### src/rtl/prog_sequencer.sv
`default_nettype none
// ============================================================================
// Module   : prog_sequencer
// Brief    : Fetch/issue controller that steps the core through a program held
//            in synchronous ROM, resolving NOP/BRA/HLT locally.
// Options  : PROG_SEQUENCER_WATCHDOG_EN adds a WAIT-state timeout of TMO cycles.
// Revision : 1.0 - initial release
// ============================================================================
module prog_sequencer #(
  parameter int             BUSW    = 8,
  parameter int             OPW     = 4,
  parameter int             PCW     = 8,
  parameter int             PROGLEN = 16,
  parameter int             PSRW    = 5,
  parameter int             CCW     = 4,
  parameter logic [OPW-1:0] NOP     = 4'h0,
  parameter logic [OPW-1:0] BRA     = 4'h3,
  parameter logic [OPW-1:0] HLT     = 4'h8,
  parameter int             TMO     = 64,
  localparam int            ILW     = OPW + 2*BUSW + 1
) (
  input  logic            clk,
  input  logic            rst_n,
  input  logic            start,
  output logic [PCW-1:0]  imem_addr,
  output logic            imem_rd,
  input  logic [ILW-1:0]  imem_data,
  output logic            op_valid,
  output logic [OPW-1:0]  op_code,
  output logic [BUSW-1:0] dst_op,
  output logic [BUSW-1:0] src_op,
  output logic            src_is_imm,
  input  logic            res_valid,
  input  logic [PSRW-1:0] psr,
  output logic            busy,
  output logic            done,
  output logic            err,
  output logic [PCW-1:0]  pc
);

  localparam logic [2:0] c_IDLE  = 3'd0;
  localparam logic [2:0] c_FETCH = 3'd1;
  localparam logic [2:0] c_LATCH = 3'd2;
  localparam logic [2:0] c_EXEC  = 3'd3;
  localparam logic [2:0] c_WAIT  = 3'd4;
  localparam logic [2:0] c_DONE  = 3'd5;

  // One extra bit so PROGLEN == 2^PCW is representable in the bound check.
  localparam logic [PCW:0]   c_PROGLEN = (PCW+1)'(PROGLEN);
  localparam logic [PCW-1:0] c_LAST    = PCW'(PROGLEN - 1);

  logic [2:0]      r_state;
  logic [2:0]      w_next;
  logic [PCW-1:0]  r_pc;
  logic [ILW-1:0]  r_instr;
  logic [PSRW-1:0] r_psr;
  logic            r_err;
  logic            r_op_valid;
  logic [OPW-1:0]  r_op_code;
  logic [BUSW-1:0] r_dst;
  logic [BUSW-1:0] r_src;
  logic            r_imm;

  logic [OPW-1:0]  w_opc;
  logic [BUSW-1:0] w_dst;
  logic [BUSW-1:0] w_src;
  logic            w_imm;
  logic [CCW-1:0]  w_cc;
  logic [PCW-1:0]  w_tgt;
  logic            w_is_nop;
  logic            w_is_bra;
  logic            w_is_hlt;
  logic            w_issue;
  logic            w_taken;
  logic            w_tgt_ok;
  logic            w_step;
  logic            w_last;
  logic            w_wdt_trip;
  logic            w_unused_psr;

  assign w_opc = r_instr[ILW-1:2*BUSW+1];
  assign w_dst = r_instr[2*BUSW:BUSW+1];
  assign w_src = r_instr[BUSW:1];
  assign w_imm = r_instr[0];
  assign w_cc  = w_dst[CCW-1:0];

  generate
    if (BUSW >= PCW) begin : g_tgt_trunc
      assign w_tgt = w_src[PCW-1:0];
    end else begin : g_tgt_zext
      assign w_tgt = {{(PCW-BUSW){1'b0}}, w_src};
    end
  endgenerate

  assign w_is_nop     = (w_opc == NOP);
  assign w_is_bra     = (w_opc == BRA);
  assign w_is_hlt     = (w_opc == HLT);
  assign w_issue      = !(w_is_nop || w_is_bra || w_is_hlt);
  assign w_taken      = (w_cc == '0) || ((w_cc & r_psr[CCW-1:0]) != '0);
  assign w_tgt_ok     = ({1'b0, w_tgt} < c_PROGLEN);
  assign w_step       = w_is_nop || (w_is_bra && !w_taken);
  assign w_last       = (r_pc == c_LAST);
  assign w_unused_psr = ^r_psr;

`ifdef PROG_SEQUENCER_WATCHDOG_EN
  localparam int WDW = $clog2(TMO + 1);
  logic [WDW-1:0] r_wdt;

  // Counts cycles spent in WAIT; held at zero elsewhere so each entry starts fresh.
  always_ff @(posedge clk or negedge rst_n) begin
    if (!rst_n)                 r_wdt <= '0;
    else if (r_state != c_WAIT) r_wdt <= '0;
    else                        r_wdt <= r_wdt + 1'b1;
  end

  assign w_wdt_trip = (r_wdt == WDW'(TMO - 1));
`else
  assign w_wdt_trip = 1'b0;
`endif

  always_ff @(posedge clk or negedge rst_n) begin
    if (!rst_n) r_state <= c_IDLE;
    else        r_state <= w_next;
  end

  always_comb begin
    w_next = r_state;
    case (r_state)
      c_IDLE:  if (start) w_next = c_FETCH;
      c_FETCH: w_next = c_LATCH;
      c_LATCH: w_next = c_EXEC;
      c_EXEC: begin
        if (w_is_hlt)                  w_next = c_DONE;
        else if (w_step)               w_next = w_last ? c_DONE : c_FETCH;
        else if (w_is_bra)             w_next = w_tgt_ok ? c_FETCH : c_DONE;
        else                           w_next = c_WAIT;
      end
      c_WAIT: begin
        if (res_valid)                 w_next = w_last ? c_DONE : c_FETCH;
        else if (w_wdt_trip)           w_next = c_DONE;
      end
      c_DONE:  if (start) w_next = c_FETCH;
      default: w_next = c_IDLE;
    endcase
  end

  always_ff @(posedge clk or negedge rst_n) begin
    if (!rst_n) begin
      r_pc       <= '0;
      r_instr    <= '0;
      r_psr      <= '0;
      r_err      <= 1'b0;
      r_op_valid <= 1'b0;
      r_op_code  <= '0;
      r_dst      <= '0;
      r_src      <= '0;
      r_imm      <= 1'b0;
    end else begin
      r_op_valid <= 1'b0;
      case (r_state)
        c_IDLE, c_DONE: begin
          if (start) begin
            r_pc  <= '0;
            r_err <= 1'b0;
            r_psr <= '0;
          end
        end
        c_LATCH: r_instr <= imem_data;
        c_EXEC: begin
          // pc stays at the last line when the program runs off its end.
          if (w_step) begin
            if (!w_last) r_pc <= r_pc + 1'b1;
          end else if (w_is_bra) begin
            if (w_tgt_ok) r_pc  <= w_tgt;
            else          r_err <= 1'b1;
          end else if (w_issue) begin
            r_op_valid <= 1'b1;
            r_op_code  <= w_opc;
            r_dst      <= w_dst;
            r_src      <= w_src;
            r_imm      <= w_imm;
          end
        end
        c_WAIT: begin
          if (res_valid) begin
            r_psr <= psr;
            if (!w_last) r_pc <= r_pc + 1'b1;
          end else if (w_wdt_trip) begin
            r_err <= 1'b1;
          end
        end
        default: ;
      endcase
    end
  end

  always_comb begin
    imem_rd = (r_state == c_FETCH);
    busy    = (r_state != c_IDLE) && (r_state != c_DONE);
    done    = (r_state == c_DONE);
  end

  assign imem_addr  = r_pc;
  assign pc         = r_pc;
  assign err        = r_err;
  assign op_valid   = r_op_valid;
  assign op_code    = r_op_code;
  assign dst_op     = r_dst;
  assign src_op     = r_src;
  assign src_is_imm = r_imm;

endmodule
`default_nettype wire

### config.mk
export PLATFORM = ihp-sg13g2
export DESIGN_NAME = prog_sequencer
export DESIGN_NICKNAME = d
export VERILOG_FILES = /design/src/rtl/prog_sequencer.sv
export SDC_FILE = /design/constraint.sdc
export NUM_CORES = 1
export LEC_CHECK = 0
export BUFFER_PORTS_ARGS = -buffer_cell sg13g2_buf_2
export CORE_UTILIZATION = 58
export DETAILED_ROUTE_END_ITERATION = 10
export HOLD_SLACK_MARGIN = 0.06
export PLACE_DENSITY_LB_ADDON = 0.08
export SLEW_MARGIN = 30
export SYNTH_ARGS = -nofsm -noshare
export SYNTH_HDL_FRONTEND = slang
export SYNTH_SLANG_ARGS = --single-unit
export TNS_END_PERCENT = 100
### constraint.sdc
create_clock -name clk -period 3.15 [get_ports clk]
set_input_delay 0.1575 -clock clk [delete_from_list [all_inputs] [get_ports clk]]
set_output_delay 0.1575 -clock clk [all_outputs]
set_load 0.05 [all_outputs]
==> flow_summary.json, run 1 <==
{
  "status": "complete, but fails checks",
  "violations": "fanout limit",
  "cts_tree": "done",
  "setup.worst_path.start_class": "register",
  "ios": 72,
  "slew-limit-headroom": 0.7719,
  "cts_resized": 0,
  "ir_drop_mv": 5.377,
  "antenna_cells": 0,
  "cts_setup_buffers": 0,
  "yosys.area.top_type": "dfrbpq_1",
  "hold_viol_final": 0,
  "die-width_um": 128.8,
  "netlist_area_um2": 5098,
  "cts.htree.levels": 4,
  "die-area_um2": 16580,
  "finalNetCount": 392,
  "clk_latency_ns": 0.33,
  "endpoint_kind": "register",
  "finalSetupViolCount": 0,
  "num_rows": 24,
  "firstDrtPassIters": 4,
  "dp.cells": 316,
  "synth-seq-cells": 59,
  "syn_nets": 278,
  "nWellTaps": 0,
  "syn_inst": 248,
  "synth_common_cells": "59 x dfrbpq_1, 42 x mux2_1, 18 x inv_1",
  "coreArea_um2": 8448,
  "cp_common_cell": "a221oi_1",
  "seq_area_um2": 2890,
  "viasPerCell": 5.995,
  "leakagePower_uw": 0.1770,
  "clkSinkCount": 59,
  "period_share": 0.4781,
  "hold_path_class": "input pin to register",
  "drive_above_1_share": 0.2712,
  "p_per_area_nw_per_um2": 561.3,
  "cts_buffers": 17,
  "cpMaxStageDelayCell": "a221oi_1",
  "drv_fanout": 1,
  "synth_ff_type": "dfrbpq_1",
  "p_total_uw": 3649,
  "fp.dieH_um": 128.8,
  "hold_path_depth": 4,
  "grt_pass1_vias": 2266,
  "grt_max_degree": 17,
  "grtUsageTotal": 0.08514,
  "fin_tns_setup_ns": 0,
  "max_clock_freq_mhz": 664.0,
  "reg2reg_depth": 6,
  "avgSynthCellArea_um2": 20.56,
  "yosysMostFrequentCell": "dfrbpq_1",
  "ys_types": 31,
  "antenna_found_initial": 0,
  "worstPathArrival_ns": 1.71,
  "critPathRequiredTime_ns": 3.35,
  "period_needed_ns": 1.506,
  "final_util": 0.7695,
  "tightestPinTransition_ns": 0.5719,
  "multiInputGateArea_um2": 1894,
  "final.setup_skew_ns": 0.003522,
  "syn_to_final_growth_pct": 27.51,
  "cp_cell_sequence": "nor4_2 -> a221oi_1 -> a221oi_1 -> and2_1 -> o21ai_1 -> a22oi_1",
  "finalWeightedCongestion": 0.4957,
  "synth_area_leaders": "dfrbpq_1 57%, mux2_1 15%, a22oi_1 2.6%, o21ai_1 2.5%, inv_1 1.9%",
  "crit_fanout": 8,
  "rsz0062_at_grt": "false",
  "initial_core_util": 0.6035,
  "fill_cells": 336,
  "drt_iter0_drc": 133,
  "yosysSeqAreaShare": 0.5670,
  "post-synth-top-area-fraction": 0.5670,
  "wirelength_um": 9772,
  "ctsRootBufferMaster": "buf_4",
  "grt_pass1_wl_um": 15260,
  "dpl.hpwl_um": 7085,
  "overflow": 0,
  "cap_violations": 0,
  "final_antenna_net_count": 0,
  "slowest_delay_ns": 0.52,
  "yosysWarnings": 1,
  "drv_slew": 0,
  "drc_errors": 0,
  "dr_total_vias": 2188,
  "crit_type": "register to register",
  "clockBufferDepth": 2,
  "fin_cells": 365,
  "wire_per_inst_um": 26.77,
  "numPortBuffers": 70,
  "path_clk_slew_ns": 0.03
}
[worst max-delay path: cells and delay by family, from the launching register on]
family	cells	cell delay, ns
simple gates	2	0.37
compound gates	4	0.81
flops	1	0.21
[where the power goes]
part	switching (uW)	internal, uW
clock network	213	386
registers	210	1530
logic	788	526
[layout make-up]
cell class	instances	area share
flip-flops and latches	59	0.4446
multi-input cells	152	0.2914
repair buffers	114	0.1845
clock buffers	17	0.06028
inverters	18	0.01507
clock inverters	5	0.004186
[registers in the layout, indices dropped and copies added (netlist names)]
signal	cells
src_is_imm	1
op_code	4
src_op	8
r_psr	4
dst_op	8
op_valid	1
r_instr	21
err	1
r_state	3
imem_addr	8
[cells in the final DEF (no fill, tap or decap), types with 2 or more instances in the layout]
cell and count:
nor2_2 2, dlygate4sd3_1 27, a221oi_1 4, buf_8 16, dfrbpq_1 59, inv_1 23, mux2_1 42, nor2_1 13
a21o_1 6, or2_1 2, nand2b_1 3, a22oi_1 12, nand3_1 10, nor4_2 4, buf_1 17, and2_1 9
nand2_1 7, buf_2 70, a21oi_1 10, o21ai_1 14, nor2b_2 2, nand3b_1 2, xnor2_1 2
[metal layers]
layer / wire [um] / part of all wire / up-vias / GRT usage
Metal5: 0 / 0 / - / 0
Metal2: 5621 / 0.58 / 1006 / 0.2321
Metal4: 155 / 0.016 / 0 / 0
Metal1: - / - / 1142 / -
Metal3: 3994 / 0.41 / 40 / 0.1217
[final timing paths]
check,from,end,slack [ns]
worst max register to register,r_instr[10],imem_addr[3],1.64
max in group asynchronous,rst_n,r_instr[5],1.86
worst max-delay path,r_instr[10],imem_addr[3],1.64
min in group asynchronous,rst_n,op_valid,0.39
worst min-delay path,res_valid,imem_addr[1],0.1
worst min register to register,err,err,0.29
[per-stage QoR]
step	hold WS [ns]	area, um2	setup slack, ns
finish	0.09659	6501	1.644
global route	0.1006	6501	1.536
CTS	0.06394	6485	1.649
detailed placement	0.2882	5641	1.643
global placement	0.2776	5641	1.704
floorplan	0.2545	5098	1.962
[repair_timing]
action                                 4_1_cts  5_1_grt
hold buffers                                26        1
endpoints found under the hold margin       28        1
setup endpoints to repair                    0        0
[kinds of logic (layout without fill, tap and decap cells)]
logic type / count (synthesis) / in the layout / share of synthesized area
simple gates: 61 / 61 / 0.1189
flops: 59 / 59 / 0.5670
compound gates: 47 / 47 / 0.09743
mux: 42 / 42 / 0.1495
buf+inv: 37 / 154 / 0.06157
xor+xnor: 2 / 2 / 0.005694
(Power assumes the default switching activity.)
==> run 2: changes to the inputs <==
- CORE_UTILIZATION: 58 -> 54
- clock period: 3.15 -> 1.4 ns (I/O delays scaled with it)
==> run 2 against run 1 <==
Net effect:
- the run still ends with fanout limit unresolved
- routed wire length up 1.8%
- critical endpoint unchanged
- maximum frequency increased by 16%
- power rose by 130%
- register-to-register slack worse by 1.5 ns
- largest cell class unchanged
==> flow_summary.json, run 2 (synthesis results as in run 1) <==
{
  "grt_pass1_vias": 2342,
  "setup.worst_path.start_class": "register",
  "layout_commonest_cell": "buf_2",
  "cap_violations": 0,
  "firstDrtPassIters": 4,
  "dr_wl_metal4_um": 170,
  "overflow": 0,
  "dp.cells": 327,
  "crit_fanout": 7,
  "critical_path.top_delay_family": "compound AO/OA/AOI/OAI gates",
  "cts.htree.levels": 4,
  "hold_viol_final": 0,
  "numPortBuffers": 70,
  "drive_above_1_share": 0.2804,
  "final_cell_mix": "74 x buf_2, 59 x dfrbpq_1, 42 x mux2_1",
  "cp_cell_sequence": "nor2_2 -> and4_2 -> a221oi_1 -> o21ai_1 -> buf_2 -> buf_1 -> o21ai_1 -> a22oi_1",
  "finalWeightedCongestion": 0.4898,
  "grt_max_degree": 17,
  "crit_buf_inv": 2,
  "drt_iter0_drc": 138,
  "dp_slack_ns": 0.1305,
  "rsz0062_at_grt": "true",
  "fill_cells": 395,
  "worstPathArrival_ns": 1.50,
  "leakagePower_uw": 0.2107,
  "crit_type": "register to register",
  "period_needed_ns": 1.294,
  "drc_errors": 0,
  "cp_common_cell": "o21ai_1",
  "path_clk_slew_ns": 0.03,
  "critPathRequiredTime_ns": 1.60,
  "ctsRootBufferMaster": "buf_4",
  "period_share": 0.9241,
  "dpl.hpwl_um": 7286,
  "max_clock_freq_mhz": 772.9,
  "drv_fanout": 1,
  "wl_metal2_um": 5602,
  "ir_drop_mv": 9.988,
  "antenna_found_initial": 0,
  "clk_latency_ns": 0.33,
  "final.setup_skew_ns": 0.004829,
  "dr_total_vias": 2237,
  "drv_slew": 0,
  "fp.dieH_um": 132.2,
  "die-width_um": 132.2,
  "grt_pass1_wl_um": 15470,
  "wl_metal3_um": 4171,
  "antenna_cells": 0,
  "syn_to_final_growth_pct": 30.46,
  "wirelength_um": 9944,
  "finalNetCount": 405,
  "violations": "fanout limit",
  "hold_path_class": "input pin to register",
  "endpoint_kind": "register",
  "initial_core_util": 0.5592,
  "largest_reg_flops": 21,
  "viasPerCell": 5.918,
  "slew-limit-headroom": 0.9016,
  "grtUsageTotal": 0.08193,
  "status": "complete, but fails checks",
  "coreArea_um2": 9117,
  "p_per_area_nw_per_um2": 1250,
  "fin_ws_ns": 0.1062,
  "tightestPinTransition_ns": 0.2467,
  "clockBufferDepth": 2,
  "final_util": 0.7296,
  "num_rows": 25,
  "ios": 72,
  "cpMaxStageDelayCell": "dfrbpq_1",
  "final_antenna_net_count": 0,
  "nWellTaps": 0,
  "die-area_um2": 17470,
  "wire_per_inst_um": 26.31,
  "cts_tree": "done",
  "regMostFlops": "r_instr",
  "slowest_delay_ns": 0.23,
  "clkSinkCount": 59,
  "cts_buffers": 17,
  "finalSetupViolCount": 0,
  "fin_cells": 378
}
[run 2: area by class of cell]
class	instances	area (um2)	area share
repair buffers	127	1350	0.2029
flip-flops and latches	59	2890	0.4345
inverters	18	97.98	0.01473
clock buffers	17	391.9	0.05892
clock inverters	5	27.22	0.004092
multi-input cells	152	1894	0.2848
[run 2: path summary, 6_finish.rpt]
| check | slack (ns) | cells after the start | endpoint | from |
|---|---|---|---|---|
| max | 0.11 | 8 | imem_addr[3] | r_instr[19] |
| min | 0.29 | 4 | r_psr[3] | psr[3] |
| max reg2reg | 0.11 | 8 | imem_addr[3] | r_instr[19] |
| min reg2reg | 0.29 | 2 | err | err |
| max in group asynchronous | 0.64 | 4 | imem_addr[5] | rst_n |
| min in group asynchronous | 0.33 | 2 | r_instr[8] | rst_n |
[run 2: worst min-delay path, stage by stage]
cell and delay, ns:
dlygate4sd3_1 0.36, buf_2 0.08, nand3_1 0.04, o21ai_1 0.04
[run 2: through the flow]
stage	instance area, um2	total power, uW	hold WS [ns]	setup TNS (ns)
after floorplan	5098	6102	0.1670	0
after global placement	5766	6865	0.2354	0
after detailed placement	5766	6922	0.2427	0
after CTS	6643	8334	0.2770	0
after global routing	6652	8723	0.2689	-0.02276
final	6652	8317	0.2855	0
[run 2: per-layer routing]
layer,track usage,vias to the layer above,share of wire
Metal1,-,1174,-
Metal2,0.2206,1029,0.56
Metal3,0.1199,34,0.42
Metal4,0,0,0.017
Metal5,0,-,0
[run 2: power breakdown]
group	switching [uW]	internal, uW	total [uW]
clock network	483	870	1350
logic	1790	1260	3050
registers	482	3430	3910
[run 2: timing repair]
action,in CTS,in global routing
hold buffers,28,0
gates resized for setup,0,0
setup buffers,0,1
endpoints found under the hold margin,29,0
endpoints found under the setup margin,0,2
==> run 3: changes to the inputs <==
- REMOVE_ABC_BUFFERS: unset -> 1
==> run 3 against run 2 <==
Net effect:
- die area did not move
- via count fell by 3.0%
- the run still ends with fanout limit unresolved
- first-iteration DRC count fell by 20%
- design area rose by 0.90%
- sequential share of layout area fell by 0.39 points
- combinational power barely moved
==> flow_summary.json, run 3 (synthesis results as in run 1) <==
{
  "grt_use_metal2": 0.2223,
  "cts_tree": "done",
  "worstPathArrival_ns": 1.47,
  "viasPerCell": 5.634,
  "fill_cells": 395,
  "ctsRootBufferMaster": "buf_4",
  "clkSinkCount": 59,
  "grt_pass1_wl_um": 15600,
  "layout_commonest_cell": "buf_2",
  "internal-power_uw": 5575,
  "firstDrtPassIters": 4,
  "endpoint_kind": "register",
  "path_clk_slew_ns": 0.03,
  "fin_ws_ns": 0.1313,
  "final_cell_mix": "75 x buf_2, 59 x dfrbpq_1, 42 x mux2_1",
  "dr_total_vias": 2169,
  "violations": "fanout limit",
  "drt_iter0_drc": 111,
  "reg2reg_depth": 7,
  "largest_reg_flops": 21,
  "antenna_found_initial": 0,
  "ir_drop_mv": 7.573,
  "reg2reg_from": "r_instr[9]",
  "p_per_area_nw_per_um2": 1239,
  "worst_hold_slack_ns": 0.2828,
  "antenna_cells": 0,
  "r2r-end": "imem_addr[5]",
  "p_comb_frac": 0.371,
  "setup.worst_path.start_class": "register",
  "status": "complete, but fails checks",
  "crit_fanout": 5,
  "dp_slack_ns": 0.04433,
  "wirelength_um": 9696,
  "hp-start": "psr[1]",
  "drive_above_1_share": 0.2805,
  "initial_core_util": 0.5592,
  "hold_viol_final": 0,
  "grt_pass1_vias": 2346,
  "max_clock_freq_mhz": 788.2,
  "final_antenna_net_count": 0,
  "grt.busiest_layer": "Metal2",
  "grtUsageTotal": 0.08146,
  "slew-limit-headroom": 0.9105,
  "period_needed_ns": 1.269,
  "syn_to_final_growth_pct": 31.64,
  "coreArea_um2": 9117,
  "leakagePower_uw": 0.2057,
  "period_share": 0.9062,
  "cts_buffers": 17,
  "die-area_um2": 17470,
  "r2r_slack_ns": 0.13,
  "p_total_uw": 8317,
  "seqPwrFrac": 0.467,
  "die-width_um": 132.2,
  "clockBufferDepth": 2,
  "ios": 72,
  "dpl.hpwl_um": 7284,
  "numPortBuffers": 70,
  "drv_fanout": 1,
  "cap_violations": 0,
  "crit_type": "register to register",
  "finalSetupViolCount": 0,
  "regMostFlops": "r_instr",
  "finalWeightedCongestion": 0.5041,
  "power_frac_clock": 0.163,
  "power.switching_uw": 2742,
  "num_rows": 25,
  "grt_max_degree": 17,
  "tightestPinTransition_ns": 0.2245,
  "use_metal3": 0.1171,
  "netSwitchingFraction": 0.3297,
  "placedInstanceArea_um2": 5819,
  "final_area_um2": 6711,
  "hold_path_class": "input pin to register",
  "cts.htree.levels": 4,
  "wire_per_inst_um": 25.18,
  "grtUsagemetal4": 0,
  "rsz0062_at_grt": "false",
  "setup.worst_path.end": "imem_addr[5]",
  "clk_latency_ns": 0.33,
  "final.setup_skew_ns": 0.007283,
  "overflow": 0,
  "finalNetCount": 412,
  "nWellTaps": 0,
  "drc_errors": 0,
  "fp.dieH_um": 132.2,
  "critPathRequiredTime_ns": 1.60,
  "crit_start": "r_instr[9]",
  "drv_slew": 0
}
## run 3: cell count changes in the layout (fill, tap and decap cells not counted)
| cell | before | now |
|---|---|---|
| buf_4 | 2 | 3 |
| buf_2 | 74 | 75 |
| buf_1 | 22 | 27 |
## run 3: power by group through the flow
stage	clock [uW]	sequential, uW	combinational [uW]
4_1_cts	1370	3890	3090
3_5_place_dp	0	3900	3040
3_3_place_gp	0	3890	2990
5_1_grt	1440	3970	3330
2_1_floorplan	0	4650	1320
6_report	1350	3880	3080
## run 3: worst min-delay path by stage
stage          depth (start not counted)          end  slack [ns]
2_1_floorplan                          0    dst_op[0]        0.17
3_3_place_gp                           3     r_psr[2]        0.24
3_5_place_dp                           3     r_psr[0]        0.24
4_1_cts                                3  r_instr[15]        0.27
5_1_grt                                3   r_instr[0]        0.27
6_report                               4     r_psr[1]        0.28
## run 3: layout make-up
cell class                 instances  area [um2]  area share
sequential                        59        2890      0.4307
multi-input combinational        152        1894      0.2822
timing repair buffer             134        1410      0.2101
clock buffer                      17       391.9     0.05839
inverter                          18       97.98     0.01460
clock inverter                     5       27.22    0.004055
## run 3: routing by layer
layer / wire length [um] / vias to the layer above
Metal5: 0 / -
Metal4: 216 / 0
Metal3: 3973 / 37
Metal2: 5505 / 944
Metal1: - / 1188
## run 3: per-stage QoR
step / setup TNS, ns / util / std cells
final: 0 / 0.7361 / 385
after global routing: 0 / 0.7361 / 385
after CTS: 0 / 0.7343 / 383
after detailed placement: 0 / 0.6382 / 333
after global placement: 0 / 0.6382 / 333
after floorplan: -3.546 / - / 229
## run 3: worst max-delay path, cell delays in order, from the launching register on
cell and delay, ns:
dfrbpq_1 0.21, nor4_2 0.14, a221oi_1 0.08, buf_1 0.12
a221oi_1 0.20, buf_1 0.19, a22oi_1 0.10, o21ai_1 0.10
## run 3: what timing repair did
item / 4_1_cts / 5_1_grt
endpoints found under the setup margin: 0 / 7
resized for setup: 0 / 0
hold buffers: 28 / 0
setup buffers: 0 / 2
endpoints found under the hold margin: 33 / 0
